==> src/rtl/adpll_search_ctrl.sv <==
// adpll_search_ctrl: binary-search DCO acquisition, LSB tracking and lock detection.
// Define ADPLL_UNLOCK_DETECT_EN to enable loss-of-lock detection and re-acquisition.
module adpll_search_ctrl #(
    parameter int CODE_W      = 7,
    parameter int INIT_CODE   = 2 ** (CODE_W - 1),
    parameter int INIT_STEP   = 2 ** (CODE_W - 2),
    parameter int LOCK_CNT    = 4,
    parameter int UNLOCK_CNT  = 8,
    parameter int RELOCK_STEP = 8
) (
    input  logic                   reset,
    input  logic                   phase_clk,
    input  logic                   p_up,
    input  logic                   p_down,
    output logic [CODE_W-1:0]      dco_code,
    output logic [2**CODE_W-1:0]   enable,
    output logic                   freq_lock,
    output logic                   polarity,
    output logic [1:0]             state
);
    localparam logic [1:0] SEARCH = 2'd0, TRACK = 2'd1, LOCKED = 2'd2;
    localparam logic [1:0] D_NONE = 2'd0, D_UP = 2'd1, D_DN = 2'd2;

    if (LOCK_CNT < 1 || LOCK_CNT > 15 || UNLOCK_CNT < 1 || UNLOCK_CNT > 255 ||
        INIT_STEP < 2 || RELOCK_STEP < 2) begin : g_param_chk
        $error("adpll_search_ctrl: parameter out of range");
    end

    logic [CODE_W-1:0] step, step_n, step_half, mv_step, code_n, code_mv;
    logic [CODE_W:0]   sum_up, sum_dn;
    logic [1:0]        dir, last_dir, last_n, state_n;
    logic [3:0]        rev_cnt, rev_cnt_n, rev_inc;
    logic              mv, rev, search_done, lock_hit, unlock_hit, lock_n;

    assign dir = (!p_up && p_down) ? D_UP : (!p_down && p_up) ? D_DN : D_NONE;
    assign mv  = dir != D_NONE;
    assign rev = mv && last_dir != D_NONE && dir != last_dir;

    // Search halves the step before moving, so a reversal lands between the last two probes
    assign step_half = step >> 1;
    assign mv_step   = state == SEARCH ? (rev ? step_half : step) : CODE_W'(1);
    assign sum_up    = {1'b0, dco_code} + {1'b0, mv_step};
    assign sum_dn    = {1'b0, dco_code} - {1'b0, mv_step};
    assign code_mv   = dir == D_UP ? (sum_up[CODE_W] ? '1 : sum_up[CODE_W-1:0])
                                   : (sum_dn[CODE_W] ? '0 : sum_dn[CODE_W-1:0]);

    assign rev_inc     = rev_cnt + 4'd1;
    assign search_done = state == SEARCH && rev && step_half == CODE_W'(1);
    assign lock_hit    = state == TRACK && rev && rev_inc == 4'(LOCK_CNT);

`ifdef ADPLL_UNLOCK_DETECT_EN
    logic [7:0] run_cnt, run_inc;
    assign run_inc    = run_cnt + 8'd1;
    assign unlock_hit = state == LOCKED && mv && !rev && run_inc == 8'(UNLOCK_CNT);
    always_ff @(posedge reset or negedge phase_clk)
        if (reset)
            run_cnt <= '0;
        else if (mv && state == LOCKED)
            run_cnt <= (rev || unlock_hit) ? 8'd0 : run_inc;
`else
    assign unlock_hit = 1'b0;
`endif

    always_ff @(posedge reset or negedge phase_clk)
        if (reset) begin
            state     <= SEARCH;
            dco_code  <= CODE_W'(INIT_CODE);
            step      <= CODE_W'(INIT_STEP);
            last_dir  <= D_NONE;
            rev_cnt   <= '0;
            freq_lock <= 1'b0;
            polarity  <= 1'b0;
        end else begin
            state     <= state_n;
            dco_code  <= code_n;
            step      <= step_n;
            last_dir  <= last_n;
            rev_cnt   <= rev_cnt_n;
            freq_lock <= lock_n;
            polarity  <= rev;
        end

    always_comb begin
        state_n = !mv ? state : search_done ? TRACK : lock_hit ? LOCKED :
                  unlock_hit ? SEARCH : state;
    end

    always_comb begin
        code_n    = mv ? code_mv : dco_code;
        last_n    = mv ? dir : last_dir;
        step_n    = !mv ? step : unlock_hit ? CODE_W'(RELOCK_STEP) :
                    (state == SEARCH && rev) ? step_half : step;
        rev_cnt_n = !mv ? rev_cnt : state == TRACK ? (rev ? rev_inc : 4'd0) :
                    (search_done || unlock_hit) ? 4'd0 : rev_cnt;
        lock_n    = !mv ? freq_lock : lock_hit ? 1'b1 : unlock_hit ? 1'b0 : freq_lock;
    end

    for (genvar i = 0; i < 2 ** CODE_W; i++) begin : g_therm
        assign enable[i] = CODE_W'(i) < dco_code;
    end
endmodule

==> config.mk <==
export PLATFORM = ihp-sg13g2
export DESIGN_NAME = adpll_search_ctrl
export DESIGN_NICKNAME = d
export VERILOG_FILES = /design/src/rtl/adpll_search_ctrl.sv
export SDC_FILE = /design/constraint.sdc
export NUM_CORES = 1
export LEC_CHECK = 0
export BUFFER_PORTS_ARGS = -buffer_cell sg13g2_buf_2
export CORE_MARGIN = 20
export CORE_UTILIZATION = 25
export CTS_BUF_LIST = sg13g2_buf_2
export DETAILED_ROUTE_END_ITERATION = 16
export HOLD_SLACK_MARGIN = 0.12
export PLACE_DENSITY = 0.55
export SLEW_MARGIN = 10
export SYNTH_ARGS = -nofsm -noshare
export SYNTH_HDL_FRONTEND = slang
export SYNTH_SLANG_ARGS = --single-unit
==> constraint.sdc <==
create_clock -name phase_clk -period 2.3 [get_ports phase_clk]
set_clock_uncertainty 0.05 [all_clocks]
set_input_delay 0.575 -clock phase_clk [delete_from_list [all_inputs] [get_ports phase_clk]]
set_output_delay 0.575 -clock phase_clk [all_outputs]
set_load 0.01 [all_outputs]
# After elaboration in Yosys (flattened, before gate mapping)

Index checks and enable logic that the tools add are counted.

Register bits after elaboration: 23
Bits of input ports: 4
Output and inout bits: 139
Logic and storage cells: 174

Add/sub/neg operators: 3
Order comparisons: 127
Equality and inequality tests: 5
Mux-type cells: 13
Reductions and logical operators: 19

Operator list:

| cell                                                | count |
|---|---|
| < comparator 7 bit, first input constant            | 63 |
| < comparator 6 x 7 -> 1 bit, first input constant   | 32 |
| < comparator 5 x 7 -> 1 bit, first input constant   | 16 |
| < comparator 4 x 7 -> 1 bit, first input constant   | 8 |
| < comparator 3 x 7 -> 1 bit, first input constant   | 4 |
| 2-to-1 mux 7 bit                                    | 3 |
| < comparator 1 x 7 -> 1 bit, first input constant   | 2 |
| < comparator 2 x 7 -> 1 bit, first input constant   | 2 |
| 2-to-1 mux 4 bit                                    | 3 |
| 2-to-1 mux 6 bit                                    | 2 |
| adder 7 x 6 -> 8 bit                                | 1 |
| logical AND 1 bit                                   | 8 |
| 2-to-1 mux 2 bit                                    | 4 |
| AND reduction 2 bit                                 | 4 |
| nonzero test 2 bit                                  | 4 |
| subtractor 7 x 6 -> 8 bit                           | 1 |
| equality test 5 x 1 -> 1 bit, second input constant | 1 |
| adder 4 x 1 -> 4 bit, second input constant         | 1 |
| equality test 2 x 1 -> 1 bit, second input constant | 2 |
| equality test 4 x 3 -> 1 bit, second input constant | 1 |
| logical NOT 1 bit                                   | 2 |
| logical NOT 2 bit                                   | 1 |
| inequality test 2 bit                               | 1 |
| 2-to-1 mux 1 bit                                    | 1 |

# Longest topological paths before layout

Gate-level depths: netlist (run 1).

Word-level depth: 12
Gate-level depth with buffers: 15
Depth with buffers taken out: 11

==> results of run 1 <==
-- through the flow --
stage               util, %  power, mW
finish                 53.1       5.69
global route           53.1       6.04
CTS                    49.3       5.19
detailed placement     42.6       4.30
global placement       42.6       4.27
floorplan                 -       2.93
-- logic make-up after synthesis --
family,after synthesis
xor gates and xnor gates,9
buffers and inverters,82
muxes,2
AOI/OAI and AO/OA,164
and+or+nand+nor,194
other,1
DFF,23
-- Yosys cell counts --
master           count  area, sq um
sg13g2_nand3_1      18          163
sg13g2_mux2_1        2         36.3
sg13g2_buf_1        44          319
sg13g2_nor2_1       58          421
sg13g2_nor2_2        2         21.8
sg13g2_or3_1         2         25.4
sg13g2_buf_2         1         9.07
sg13g2_tielo         1         7.26
sg13g2_xor2_1        1         14.5
sg13g2_buf_4         3         43.5
sg13g2_a21o_1       14          178
sg13g2_or3_2         1         14.5
sg13g2_nor4_1        5         54.4
sg13g2_nand2b_1      8         72.6
sg13g2_or4_1         1         14.5
sg13g2_buf_8         5          118
sg13g2_nor3_1       15          136
sg13g2_nand4_1       2         21.8
sg13g2_and2_1       13          118
sg13g2_and3_1        5         63.5
sg13g2_nor2b_1       6         54.4
sg13g2_a21oi_1      54          490
sg13g2_inv_1        29          158
sg13g2_a22oi_1       7         75.9
sg13g2_or2_1         8         72.6
sg13g2_dfrbpq_1     23         1130
sg13g2_o21ai_1      79          717
sg13g2_xnor2_1       8          116
sg13g2_nand3b_1      3         38.1
sg13g2_nand2_1      46          334
sg13g2_a221oi_1     10          145
sg13g2_and4_1        1         14.5
-- path summary, 6_finish.rpt --
check / from / to / slack [ns] / depth (start not counted)
worst max-delay path: p_down / dco_code[0]$_DFFE_NP0P_ / -0.97 / 14
worst min-delay path: last_dir[1]$_DFFE_NP0P_ / last_dir[1]$_DFFE_NP0P_ / 0.26 / 2
worst max register to register: last_dir[0]$_DFFE_NP0P_ / dco_code[0]$_DFFE_NP0P_ / 0.37 / 13
worst min register to register: last_dir[1]$_DFFE_NP0P_ / last_dir[1]$_DFFE_NP0P_ / 0.26 / 2
max in group asynchronous: reset / rev_cnt[3]$_DFFE_NP0P_ / 0.34 / 3
min in group asynchronous: reset / step[4]$_DFFE_NP0P_ / 1.73 / 2
-- power groups by stage --
stage | combinational [mW] | clock (mW) | sequential [mW]
2_1_floorplan | 2.10 | 0.0445 | 0.785
3_3_place_gp | 3.39 | 0.0445 | 0.829
3_5_place_dp | 3.42 | 0.0445 | 0.834
4_1_cts | 4.12 | 0.227 | 0.845
5_1_grt | 4.92 | 0.263 | 0.859
6_report | 4.62 | 0.224 | 0.844
-- flip-flops by register name, indices dropped and copies added, names as in the netlist --
register,count
dco_code,7
freq_lock,1
last_dir,2
polarity,1
rev_cnt,4
state,2
step,6
-- layout make-up --
cell class | count | share of cell area, %
clock buffers | 5 | 0.426
clock inverters | 24 | 1.23
inverters | 28 | 2.61
multi-input cells | 369 | 37.0
flip-flops and latches | 23 | 10.7
tie cells | 1 | 0.0681
repair buffers | 411 | 47.9
-- metal layers --
layer	global-route usage (%)	wire [um]
Metal5	0	0
Metal4	0	773
Metal3	13.9	10600
Metal2	18.7	10300
-- repair_timing --
action	4_1_cts	5_1_grt
setup endpoints to repair	158	158
resized for setup	104	67
pin swaps	89	47
setup buffers	42	42
hold endpoints to repair	0	0
-- placed cells by master (no fill, tap or decap), types with 14 or more instances in the layout --
cell and count:
sg13g2_buf_2 150, sg13g2_nor2_1 21, sg13g2_nand2_2 30, sg13g2_a21o_1 14, sg13g2_nand2_1 16, sg13g2_inv_1 33, sg13g2_o21ai_1 79, sg13g2_nor2_2 39
sg13g2_nand3_1 18, sg13g2_buf_8 88, sg13g2_a21oi_2 41, sg13g2_buf_1 162
-- critical path: stages --
cell and delay (ns):
sg13g2_buf_16 0.06, sg13g2_nand3b_1 0.15, sg13g2_buf_1 0.10, sg13g2_and3_1 0.09, sg13g2_o21ai_1 0.16, sg13g2_buf_1 0.11
sg13g2_nand2_1 0.06, sg13g2_nand3_1 0.08, sg13g2_nand3_1 0.13, sg13g2_a221oi_1 0.22, sg13g2_buf_2 0.15, sg13g2_nor3_1 0.05
sg13g2_or2_1 0.10, sg13g2_a221oi_1 0.13
==> key figures, run 1 <==
GRT
  – Largest net degree at the start of global routing: 9
  – Number of global-route vias before repair: between 4,000 and 5,000
  – GRT Residual Overflow: 0
  – First-pass GRT wire length: 31.7 mm
  – Antenna violations before repair: 0
  – Total global routing track utilization: between 8 and 9%

Synth
  – Mux contribution to synthesized area: 0.699%
  – Nets in the synthesized netlist: 479
  – Simple logic cell fraction of the synthesized area: 31.6%
  – Total of warnings raised by yosys: 1
  – Netlist area before placement: 5190 sq um
  – Number of synthesized register bits: 23
  – Portion of the post-synthesis area used by sequential elements: between 20% and 30%
  – Synth cell types: 32
  – Xor/xnor cell area share of the yosys netlist: 2.51%
  – Gate Count Post-Synth: 475
  – Main combinational cell family by area after synthesis: simple AND/OR/NAND/NOR gates
  – Share of the synthesized area in compound gates (AO/OA/AOI/OAI): 30.9%
  – Average size of a mapped cell: 10.9 sq um

Power and ir drop
  – Proportion of power drawn by combinational gates: 81.2%
  – Leakage power total: around 700 nW
  – Cell area power density: between 500 and 600 nW/um^2
  – Switching component of the power: approximately 2.4 mW
  – Switching share of power: 42.5%
  – Part of the power in the clock network: a little under 4%
  – Internal power of the cells: between 3 and 4 mW
  – Sequential power share: around 15%
  – Peak ir drop on the vdd network: 0.00806 V

Finish
  – Area grow syn2layout: 105%
  – Share of post-route cells with drive strength above 1: 47.2%
  – Area taken by multi-input logic gates: 3940 sq um
  – Post-route cell area: 10,700 sq um
  – Final antenna diode count: 0
  – Final instance count without filler cells: 861
  – Fillcell total: 1,173
  – Net count of the finished layout: 866
  – Sequential cell area: between 1000 and 1500 sq um

Status
  – Failing checks: setup timing
  – Outcome: finished, violations left

Clock network
  – Clk sinks: 23
  – TritonCTS clock tree: done
  – Root buffer selected by CTS: sg13g2_buf_2
  – Number of hold buffers added after cts: 0
  – Number of H-tree levels: 2
  – Clock Pin Slew Worst Setup and Hold Paths: about 0.030 ns
  – Clock latency reported for the late side of the worst-skew pair: 0.25 ns
  – Largest buffer count on any clock path: 2
  – Total clock buffers created by CTS: 5

Routing
  – DRC violation total after the first TritonRoute iteration: around 210
  – First-pass detailed-route iteration total: 4
  – Count of unresolved DRC violations after routing: 0
  – Number of nets still failing antenna checks after routing: 0
  – Final wirelength: 21.7 mm
  – Average vias per placed instance: 5.39
  – Routed length per instance: 25.2 um
  – Via total after detailed routing: approximately 4,600

STA
  – Hold_ws: 0.261 ns
  – Number of pins with negative max-slew slack in the final report: 0
  – Final count of hold timing violations: 0
  – RSZ-0062 raised after global routing: true
  – Setup tns final: -78.61 ns
  – Setup-failing EPs final: 153
  – Slew at the pin with the worst max-slew slack: 0.219 ns
  – Final worst setup slack: -0.973 ns
  – Number of max-fanout violations in the final report: 0
  – Relative slew margins: 91.3%

Setup path
  – Startpoint-to-endpoint class of the critical path: primary input to register
  – Type of element capturing the critical path: register
  – Required time of the critical path: between 1 and 1.5 ns
  – Element type at the critical path start: primary input
  – Crit path DAT: 2.18 ns
  – Largest driver fanout on the critical path: 4

Floorplan
  – Effective utilization at floorplan: 25.9%
  – Top-level I/O count: 143
  – Area of the core region: 20,100 sq um
  – Cell Rows: 37
  – Die height: 184 um
  – Count of inserted tapcells: 0
  – Chip width: approximately 180 um
  – Die area: about 34,000 sq um

Placed design
  – HPWL after DPL: 17.2 mm
  – Total placed instance area: 8550 sq um
  – Worst setup slack after placement: -1.26 ns
  – RePlAce Congestion: 0.617
  – Total of buffers placed on input and output ports: 141
  – Total placed cells including tap cells: 764

Hold path
  – Type of the worst min-delay path: register to register

Job
  – Maximum capacitance violations: 0
No activity file was read; power rests on OpenSTA's default activity.
==> run 2: changes to the inputs <==
--- a/config.mk
+++ b/config.mk
@@ -6,12 +6,14 @@
 export NUM_CORES = 1
 export LEC_CHECK = 0
 export BUFFER_PORTS_ARGS = -buffer_cell sg13g2_buf_2
+export CELL_PAD_IN_SITES_DETAIL_PLACEMENT = 1
+export CELL_PAD_IN_SITES_GLOBAL_PLACEMENT = 1
 export CORE_MARGIN = 20
 export CORE_UTILIZATION = 25
 export CTS_BUF_LIST = sg13g2_buf_2
 export DETAILED_ROUTE_END_ITERATION = 16
 export HOLD_SLACK_MARGIN = 0.12
-export PLACE_DENSITY = 0.55
+export PLACE_DENSITY_LB_ADDON = 0.12
 export SLEW_MARGIN = 10
 export SYNTH_ARGS = -nofsm -noshare
 export SYNTH_HDL_FRONTEND = slang
==> key figures, run 2 (synthesis results as in run 1) <==
Status
  – Outcome: finished, violations left
  – Failing checks: setup timing

Finish
  – Register with the most flip-flops: dco_code
  – Leading cell types in the layout, fill and taps excluded: sg13g2_buf_1, sg13g2_buf_2, sg13g2_buf_8
  – Flip-flop count of the largest register after layout: 7 (unchanged)
  – Net count of the finished layout: 897 (+3.6%)
  – Most frequent standard cell in the layout excluding fill and tap cells: sg13g2_buf_1
  – Post-route cell area: 11,200 sq um (+4.7%)
  – Final antenna diode count: 0 (unchanged)
  – Share of post-route cells with drive strength above 1: 48.8% (+1.6 points)
  – Registers with the most flip-flops: dco_code: 7 flops, step: 6 flops, rev_cnt: 4 flops
  – Area grow syn2layout: 115%

Floorplan
  – Effective utilization at floorplan: 25.9% (unchanged)
  – Count of inserted tapcells: 0 (unchanged)
  – Area of the core region: 20,100 sq um (unchanged)
  – Cell Rows: 37 (unchanged)
  – Chip width: 184 um (unchanged)
  – Die area: 33,900 sq um (unchanged)
  – Top-level I/O count: 143 (unchanged)
  – Die height: 184 um (unchanged)

Routing
  – DRC violation total after the first TritonRoute iteration: 353 (+69%)
  – First-pass detailed-route iteration total: 4 (unchanged)
  – Via total after detailed routing: 4,894 (+5.4%)
  – Routed length per instance: 28.8 um (+14%)
  – Number of nets still failing antenna checks after routing: 0 (unchanged)
  – Final wirelength: 25.6 mm (+18%)
  – Count of unresolved DRC violations after routing: 0 (unchanged)
  – Average vias per placed instance: 5.49 (+1.7%)

Clock network
  – Clock Pin Slew Worst Setup and Hold Paths: 0.03 ns (about the same)
  – Largest buffer count on any clock path: 2 (unchanged)
  – Clk sinks: 23 (unchanged)
  – TritonCTS clock tree: done
  – Root buffer selected by CTS: sg13g2_buf_2
  – Number of H-tree levels: 2 (unchanged)
  – Clock latency reported for the late side of the worst-skew pair: 0.27 ns (+0.02 ns)
  – Total clock buffers created by CTS: 5 (unchanged)
  – Number of hold buffers added after cts: 0 (unchanged)

Power and ir drop
  – Proportion of power drawn by combinational gates: 82.1% (+0.9 points)
  – Switching share of power: 42.6% (+0.083 points)
  – Part of the power in the clock network: 3.9% (about the same)
  – Leakage power total: 577 nW (-17%)
  – Pwr Total: 5.97 mW (+5.0%)
  – Peak ir drop on the vdd network: 0.00781 V (-3.0%)
  – Sequential power share: 14.0% (-0.8 points)
  – Switching component of the power: 2.54 mW (+5.2%)
  – Internal power of the cells: 3.43 mW (+4.8%)
  – Cell area power density: 535 nW/um^2 (+0.27%)

Placed design
  – Total of buffers placed on input and output ports: 141 (unchanged)
  – HPWL after DPL: 19.5 mm (+14%)
  – Worst setup slack after placement: -1.33 ns (-0.0733 ns)
  – RePlAce Congestion: 0.603 (-2.2%)
  – Total placed instance area: 8640 sq um (+1.0%)

Setup path
  – Startpoint of the most critical register-to-register path: last_dir[1]$_DFFE_NP0P_
  – Type of element capturing the critical path: register
  – Ordered cell list for the critical path: buf_16 -> nand3b_1 -> buf_2 -> buf_1 -> a21oi_2 -> o21ai_1 -> buf_1 -> buf_1 -> buf_1 -> buf_1 -> buf_1 -> buf_1 -> buf_1 -> buf_1 -> buf_1 -> buf_1 -> xnor2_1 -> a21o_1 -> a221oi_1
  – Reg-to-reg setup timing slack: 0.21 ns (-0.16 ns)
  – Critical path's largest stage delay: 0.17 ns (-0.05 ns)
  – Largest driver fanout on the critical path: 6 (+2)
  – Most Frequent Cell on Critical Path: sg13g2_buf_1
  – CP Buf/Inv Count: 13 (+9)
  – Standard cell with the maximum stage delay on the critical path: sg13g2_nand3b_1
  – Required time of the critical path: 1.20 ns (about the same)
  – Worst reg2reg path endpoint: dco_code[3]$_DFFE_NP0P_
  – Startpoint-to-endpoint class of the critical path: primary input to register
  – Crit path DAT: 2.33 ns (+0.15 ns)
  – Crit-path leading delay family: buffers and inverters
  – Reg2Reg Depth: 18 (+5)
  – CP Depth: 19 (+5)
  – Element type at the critical path start: primary input

GRT
  – GRT Residual Overflow: 0 (unchanged)
  – Largest net degree at the start of global routing: 9 (unchanged)
  – Number of global-route vias before repair: 4,954 (+9.2%)
  – Total global routing track utilization: 9.35% (+1.3 points)
  – Antenna violations before repair: 0 (unchanged)
  – First-pass GRT wire length: 36.1 mm (+14%)

STA
  – RSZ-0062 raised after global routing: true
  – Slew at the pin with the worst max-slew slack: 0.229 ns (+0.00920 ns)
  – Relative slew margins: 90.9% (-0.37 points)
  – Number of max-fanout violations in the final report: 0 (unchanged)
  – Final worst setup slack: -1.13 ns (-0.158 ns)
  – Setup tns final: -85.64 ns (-7.03 ns)
  – Setup-failing EPs final: 155 (+1.3%)
  – Final count of hold timing violations: 0 (unchanged)
  – Number of pins with negative max-slew slack in the final report: 0 (unchanged)
  – Hold_ws: 0.279 ns (+0.0180 ns)

Hold path
  – Hold wc startpoint: step[1]$_DFFE_NP0P_
  – Capture endpoint of the worst hold path: step[0]$_DFFE_NP0P_
  – Number of cells traversed by the worst hold path: 2 (unchanged)
  – Type of the worst min-delay path: register to register

Job
  – Maximum capacitance violations: 0 (unchanged)
-- run 2: area by class of cell --
cell class | instances | area, sq um
Fill cell | 1496 | 8920
Timing Repair Buffer | 442 | 5580
Multi-Input combinational cell | 369 | 3980
Sequential cell | 23 | 1140
Inverter | 28 | 267
Clock inverter | 24 | 131
Clock buffer | 5 | 45.4
Tie cell | 1 | 7.26
-- run 2: worst max path at each step --
stage            from                       to  slack (ns)
6_report       p_down  dco_code[3]$_DFFE_NP0P_       -1.13
4_1_cts          p_up  dco_code[2]$_DFFE_NP0P_        -1.0
5_1_grt        p_down  dco_code[3]$_DFFE_NP0P_       -1.23
2_1_floorplan    p_up  dco_code[4]$_DFFE_NP0P_       -1.13
3_3_place_gp   p_down  dco_code[0]$_DFFE_NP0P_       -1.17
3_5_place_dp   p_down  dco_code[3]$_DFFE_NP0P_       -1.33
-- run 2: tightest hold or removal path: stages (launching register included) --
cell,delay [ns]
sg13g2_dfrbpq_1,0.21
sg13g2_nand2_2,0.04
sg13g2_o21ai_1,0.04
-- run 2: metrics by stage --
stage               utilization, %  cells
floorplan                        -    475
detailed placement            43.1    768
global route                  55.6    892
global placement              43.1    768
finish                        55.6    892
CTS                           51.5    854
-- run 2: power groups by stage --
stage | Sequential, mW | Clock [mW] | Combinational, mW
after CTS | 0.830 | 0.234 | 4.40
after global routing | 0.847 | 0.273 | 5.22
after global placement | 0.822 | 0.0445 | 3.54
after detailed placement | 0.831 | 0.0445 | 3.59
after floorplan | 0.785 | 0.0445 | 2.10
final | 0.837 | 0.233 | 4.90
-- run 2: per-layer routing --
| metal | track usage (%) | up-vias | wire (um) | part of all wire (%) |
|---|---|---|---|---|
| Metal1 | - | 2483 | - | - |
| Metal2 | 23.7 | 2298 | 13600 | 53 |
| Metal3 | 14.7 | 111 | 11300 | 44 |
| Metal4 | 0.121 | 2 | 790 | 3.1 |
| Metal5 | 0 | - | 6 | 0.023 |
-- run 2: timing repair --
action,4_1_cts,5_1_grt
setup buffers,63,47
pin swaps,77,74
endpoints found under the setup margin,159,160
gates resized for setup,132,86
==> run 3: changes to the inputs <==
--- a/config.mk
+++ b/config.mk
@@ -14,6 +14,7 @@
 export DETAILED_ROUTE_END_ITERATION = 16
 export HOLD_SLACK_MARGIN = 0.12
 export PLACE_DENSITY_LB_ADDON = 0.12
+export SETUP_SLACK_MARGIN = 0.3
 export SLEW_MARGIN = 10
 export SYNTH_ARGS = -nofsm -noshare
 export SYNTH_HDL_FRONTEND = slang
==> constraint.sdc (replaced) <==
create_clock -name phase_clk -period 2.8 [get_ports phase_clk]
set_clock_uncertainty 0.05 [all_clocks]
set_input_delay 0.56 -clock phase_clk [delete_from_list [all_inputs] [get_ports phase_clk]]
set_output_delay 0.56 -clock phase_clk [all_outputs]
set_load 0.01 [all_outputs]
==> key figures, run 3 (synthesis results as in run 1) <==
Setup path
  – Required time of the critical path: 1.44 ns (+0.24 ns)
  – Crit path DAT: 2.22 ns (-0.11 ns)
  – Standard cell with the maximum stage delay on the critical path: sg13g2_a221oi_1
  – Largest driver fanout on the critical path: 8 (+2)
  – Ordered cell list for the critical path: buf_16 -> nand3b_1 -> buf_4 -> and3_1 -> o21ai_1 -> o21ai_1 -> a221oi_1 -> nor2_2 -> a22oi_1 -> nand3_1 -> a21o_1 -> a221oi_1
  – Critical path's largest stage delay: 0.23 ns (+0.06 ns)
  – Element type at the critical path start: primary input
  – Startpoint-to-endpoint class of the critical path: primary input to register
  – Type of element capturing the critical path: register

Routing
  – Metal3 Routed Length: 11.1 mm (-1.6%)
  – Metal4 wirelength from detailed routing: 764 um (-3.3%)
  – Via total after detailed routing: 4,908 (+0.29%)
  – Count of unresolved DRC violations after routing: 0 (unchanged)
  – Average vias per placed instance: 5.60 (+2.1%)
  – First-pass detailed-route iteration total: 4 (unchanged)
  – Number of nets still failing antenna checks after routing: 0 (unchanged)
  – Metal2 layer wirelength in the final routing: 14.1 mm (+3.9%)
  – Final wirelength: 26.0 mm (+1.2%)
  – Routed length per instance: 29.6 um (+3.1%)
  – DRC violation total after the first TritonRoute iteration: 254 (-28%)

Finish
  – Share of post-route cells with drive strength above 1: 48.7% (about the same)
  – Leading cell types in the layout, fill and taps excluded: sg13g2_buf_1, sg13g2_buf_2, sg13g2_buf_8
  – Flip-flop count of the largest register after layout: 7 (unchanged)
  – Final instance count without filler cells: 876 (-1.8%)
  – Core occupancy in the finished layout: 55.1% (-0.49 points)
  – Final antenna diode count: 0 (unchanged)
  – Area grow syn2layout: 113%
  – Register with the most flip-flops: dco_code
  – Net count of the finished layout: 881 (-1.8%)
  – Most frequent standard cell in the layout excluding fill and tap cells: sg13g2_buf_1
  – Registers with the most flip-flops: dco_code: 7 flops, step: 6 flops, rev_cnt: 4 flops

Clock network
  – Clock Pin Slew Worst Setup and Hold Paths: 0.03 ns (about the same)
  – Clk sinks: 23 (unchanged)
  – Number of H-tree levels: 2 (unchanged)
  – Root buffer selected by CTS: sg13g2_buf_2
  – Number of hold buffers added after cts: 0 (unchanged)
  – Total clock buffers created by CTS: 5 (unchanged)
  – TritonCTS clock tree: done
  – Largest buffer count on any clock path: 2 (unchanged)
  – Clock latency reported for the late side of the worst-skew pair: 0.25 ns (-0.02 ns)

Power and ir drop
  – Cell area power density: 446 nW/um^2 (-17%)
  – Leakage power total: 587 nW (+1.7%)
  – Peak ir drop on the vdd network: 0.00961 V (+23%)

Placed design
  – Total placed cells including tap cells: 755 (-1.7%)
  – HPWL after DPL: 19.0 mm (-2.3%)
  – RePlAce Congestion: 0.595 (-1.3%)
  – Total of buffers placed on input and output ports: 141 (unchanged)

Floorplan
  – Effective utilization at floorplan: 25.9% (unchanged)
  – Die height: 184 um (unchanged)
  – Chip width: 184 um (unchanged)
  – Area of the core region: 20,100 sq um (unchanged)
  – Die area: 33,900 sq um (unchanged)
  – Count of inserted tapcells: 0 (unchanged)
  – Top-level I/O count: 143 (unchanged)
  – Cell Rows: 37 (unchanged)

STA
  – Hold_ws: 0.256 ns (-0.0232 ns)
  – Slew at the pin with the worst max-slew slack: 0.240 ns (+0.0115 ns)
  – RSZ-0062 raised after global routing: true
  – Number of max-fanout violations in the final report: 0 (unchanged)
  – Number of pins with negative max-slew slack in the final report: 0 (unchanged)
  – Final count of hold timing violations: 0 (unchanged)
  – Relative slew margins: 90.4% (-0.46 points)
  – Final worst setup slack: -0.781 ns (+0.350 ns)
  – Setup-failing EPs final: 142 (-8.4%)

GRT
  – Largest net degree at the start of global routing: 9 (unchanged)
  – Number of global-route vias before repair: 4,910 (-0.89%)
  – Total global routing track utilization: 9.30% (-0.050 points)
  – First-pass GRT wire length: 36.2 mm (about the same)
  – GRT Residual Overflow: 0 (unchanged)
  – Antenna violations before repair: 0 (unchanged)

Status
  – Outcome: finished, violations left
  – Failing checks: setup timing

Hold path
  – Type of the worst min-delay path: register to register

Job
  – Maximum capacitance violations: 0 (unchanged)
[run 3: cell types whose count changed in the layout (fill, tap and decap cells not counted), moves of 2 or more]
| cell | previous run | this run |
|---|---|---|
| sg13g2_a21oi_1 | 11 | 14 |
| sg13g2_a21oi_2 | 43 | 40 |
| sg13g2_buf_1 | 172 | 162 |
| sg13g2_buf_16 | 14 | 11 |
| sg13g2_buf_2 | 161 | 150 |
| sg13g2_buf_8 | 91 | 100 |
| sg13g2_inv_4 | 10 | 8 |
| sg13g2_inv_8 | 4 | 7 |
| sg13g2_nor3_1 | 9 | 11 |
| sg13g2_nor3_2 | 6 | 4 |
[run 3: layout make-up]
cell class / count / area (sq um)
repair buffers: 426 / 5460
multi-input cells: 369 / 3970
flip-flops and latches: 23 / 1140
clock buffers: 5 / 45.4
inverters: 28 / 292
clock inverters: 24 / 131
fillers: 1474 / 9020
tie cells: 1 / 7.26
[run 3: metal layers]
metal	share of wire [%]	global-route usage, %	up-vias
Metal1	-	-	2440
Metal2	54	24.1	2357
Metal3	43	14.3	111
Metal4	2.9	0	0
Metal5	0	0	-
[run 3: report_power, final]
group	switching, mW	internal (mW)
clock	0.124	0.0624
combinational	1.91	2.16
sequential	0.0897	0.583
[run 3: stage by stage]
stage                     total power, mW  TNS (ns)  setup WS, ns  area (sq um)
after floorplan                      2.41     -8.76        -0.863          6380
after global placement               3.49    -11.84        -0.959          8460
after detailed placement             3.53    -13.66         -1.03          8460
after CTS                            4.52    -37.89        -0.729         10300
after global routing                 5.24    -56.48        -0.937         11100
final                                4.93    -42.74        -0.781         11100
[run 3: path summary, 6_finish.rpt]
check / start / endpoint / slack, ns / cells past startpoint
worst max-delay path: p_up / dco_code[3]$_DFFE_NP0P_ / -0.78 / 12
worst min-delay path: freq_lock$_DFFE_NP0P_ / freq_lock$_DFFE_NP0P_ / 0.26 / 1
worst max register to register: state[1]$_DFFE_NP0P_ / dco_code[4]$_DFFE_NP0P_ / 0.70 / 12
worst min register to register: freq_lock$_DFFE_NP0P_ / freq_lock$_DFFE_NP0P_ / 0.26 / 1
max in group asynchronous: reset / polarity$_DFF_NP0_ / 0.57 / 3
min in group asynchronous: reset / dco_code[6]$_DFFE_NP1P_ / 1.88 / 2
[run 3: worst max-delay path, delay by kind of cell]
kind / cells / cell delay [ns]
AO/OA/AOI/OAI: 6 / 0.93
buffers and inverters: 2 / 0.21
AND/OR/NAND/NOR: 4 / 0.52
[run 3: timing repair]
item,4_1_cts,5_1_grt
pin swaps,77,74
gates resized for setup,142,54
setup buffers,60,33
gates cloned,0,0
endpoints found under the setup margin,159,160
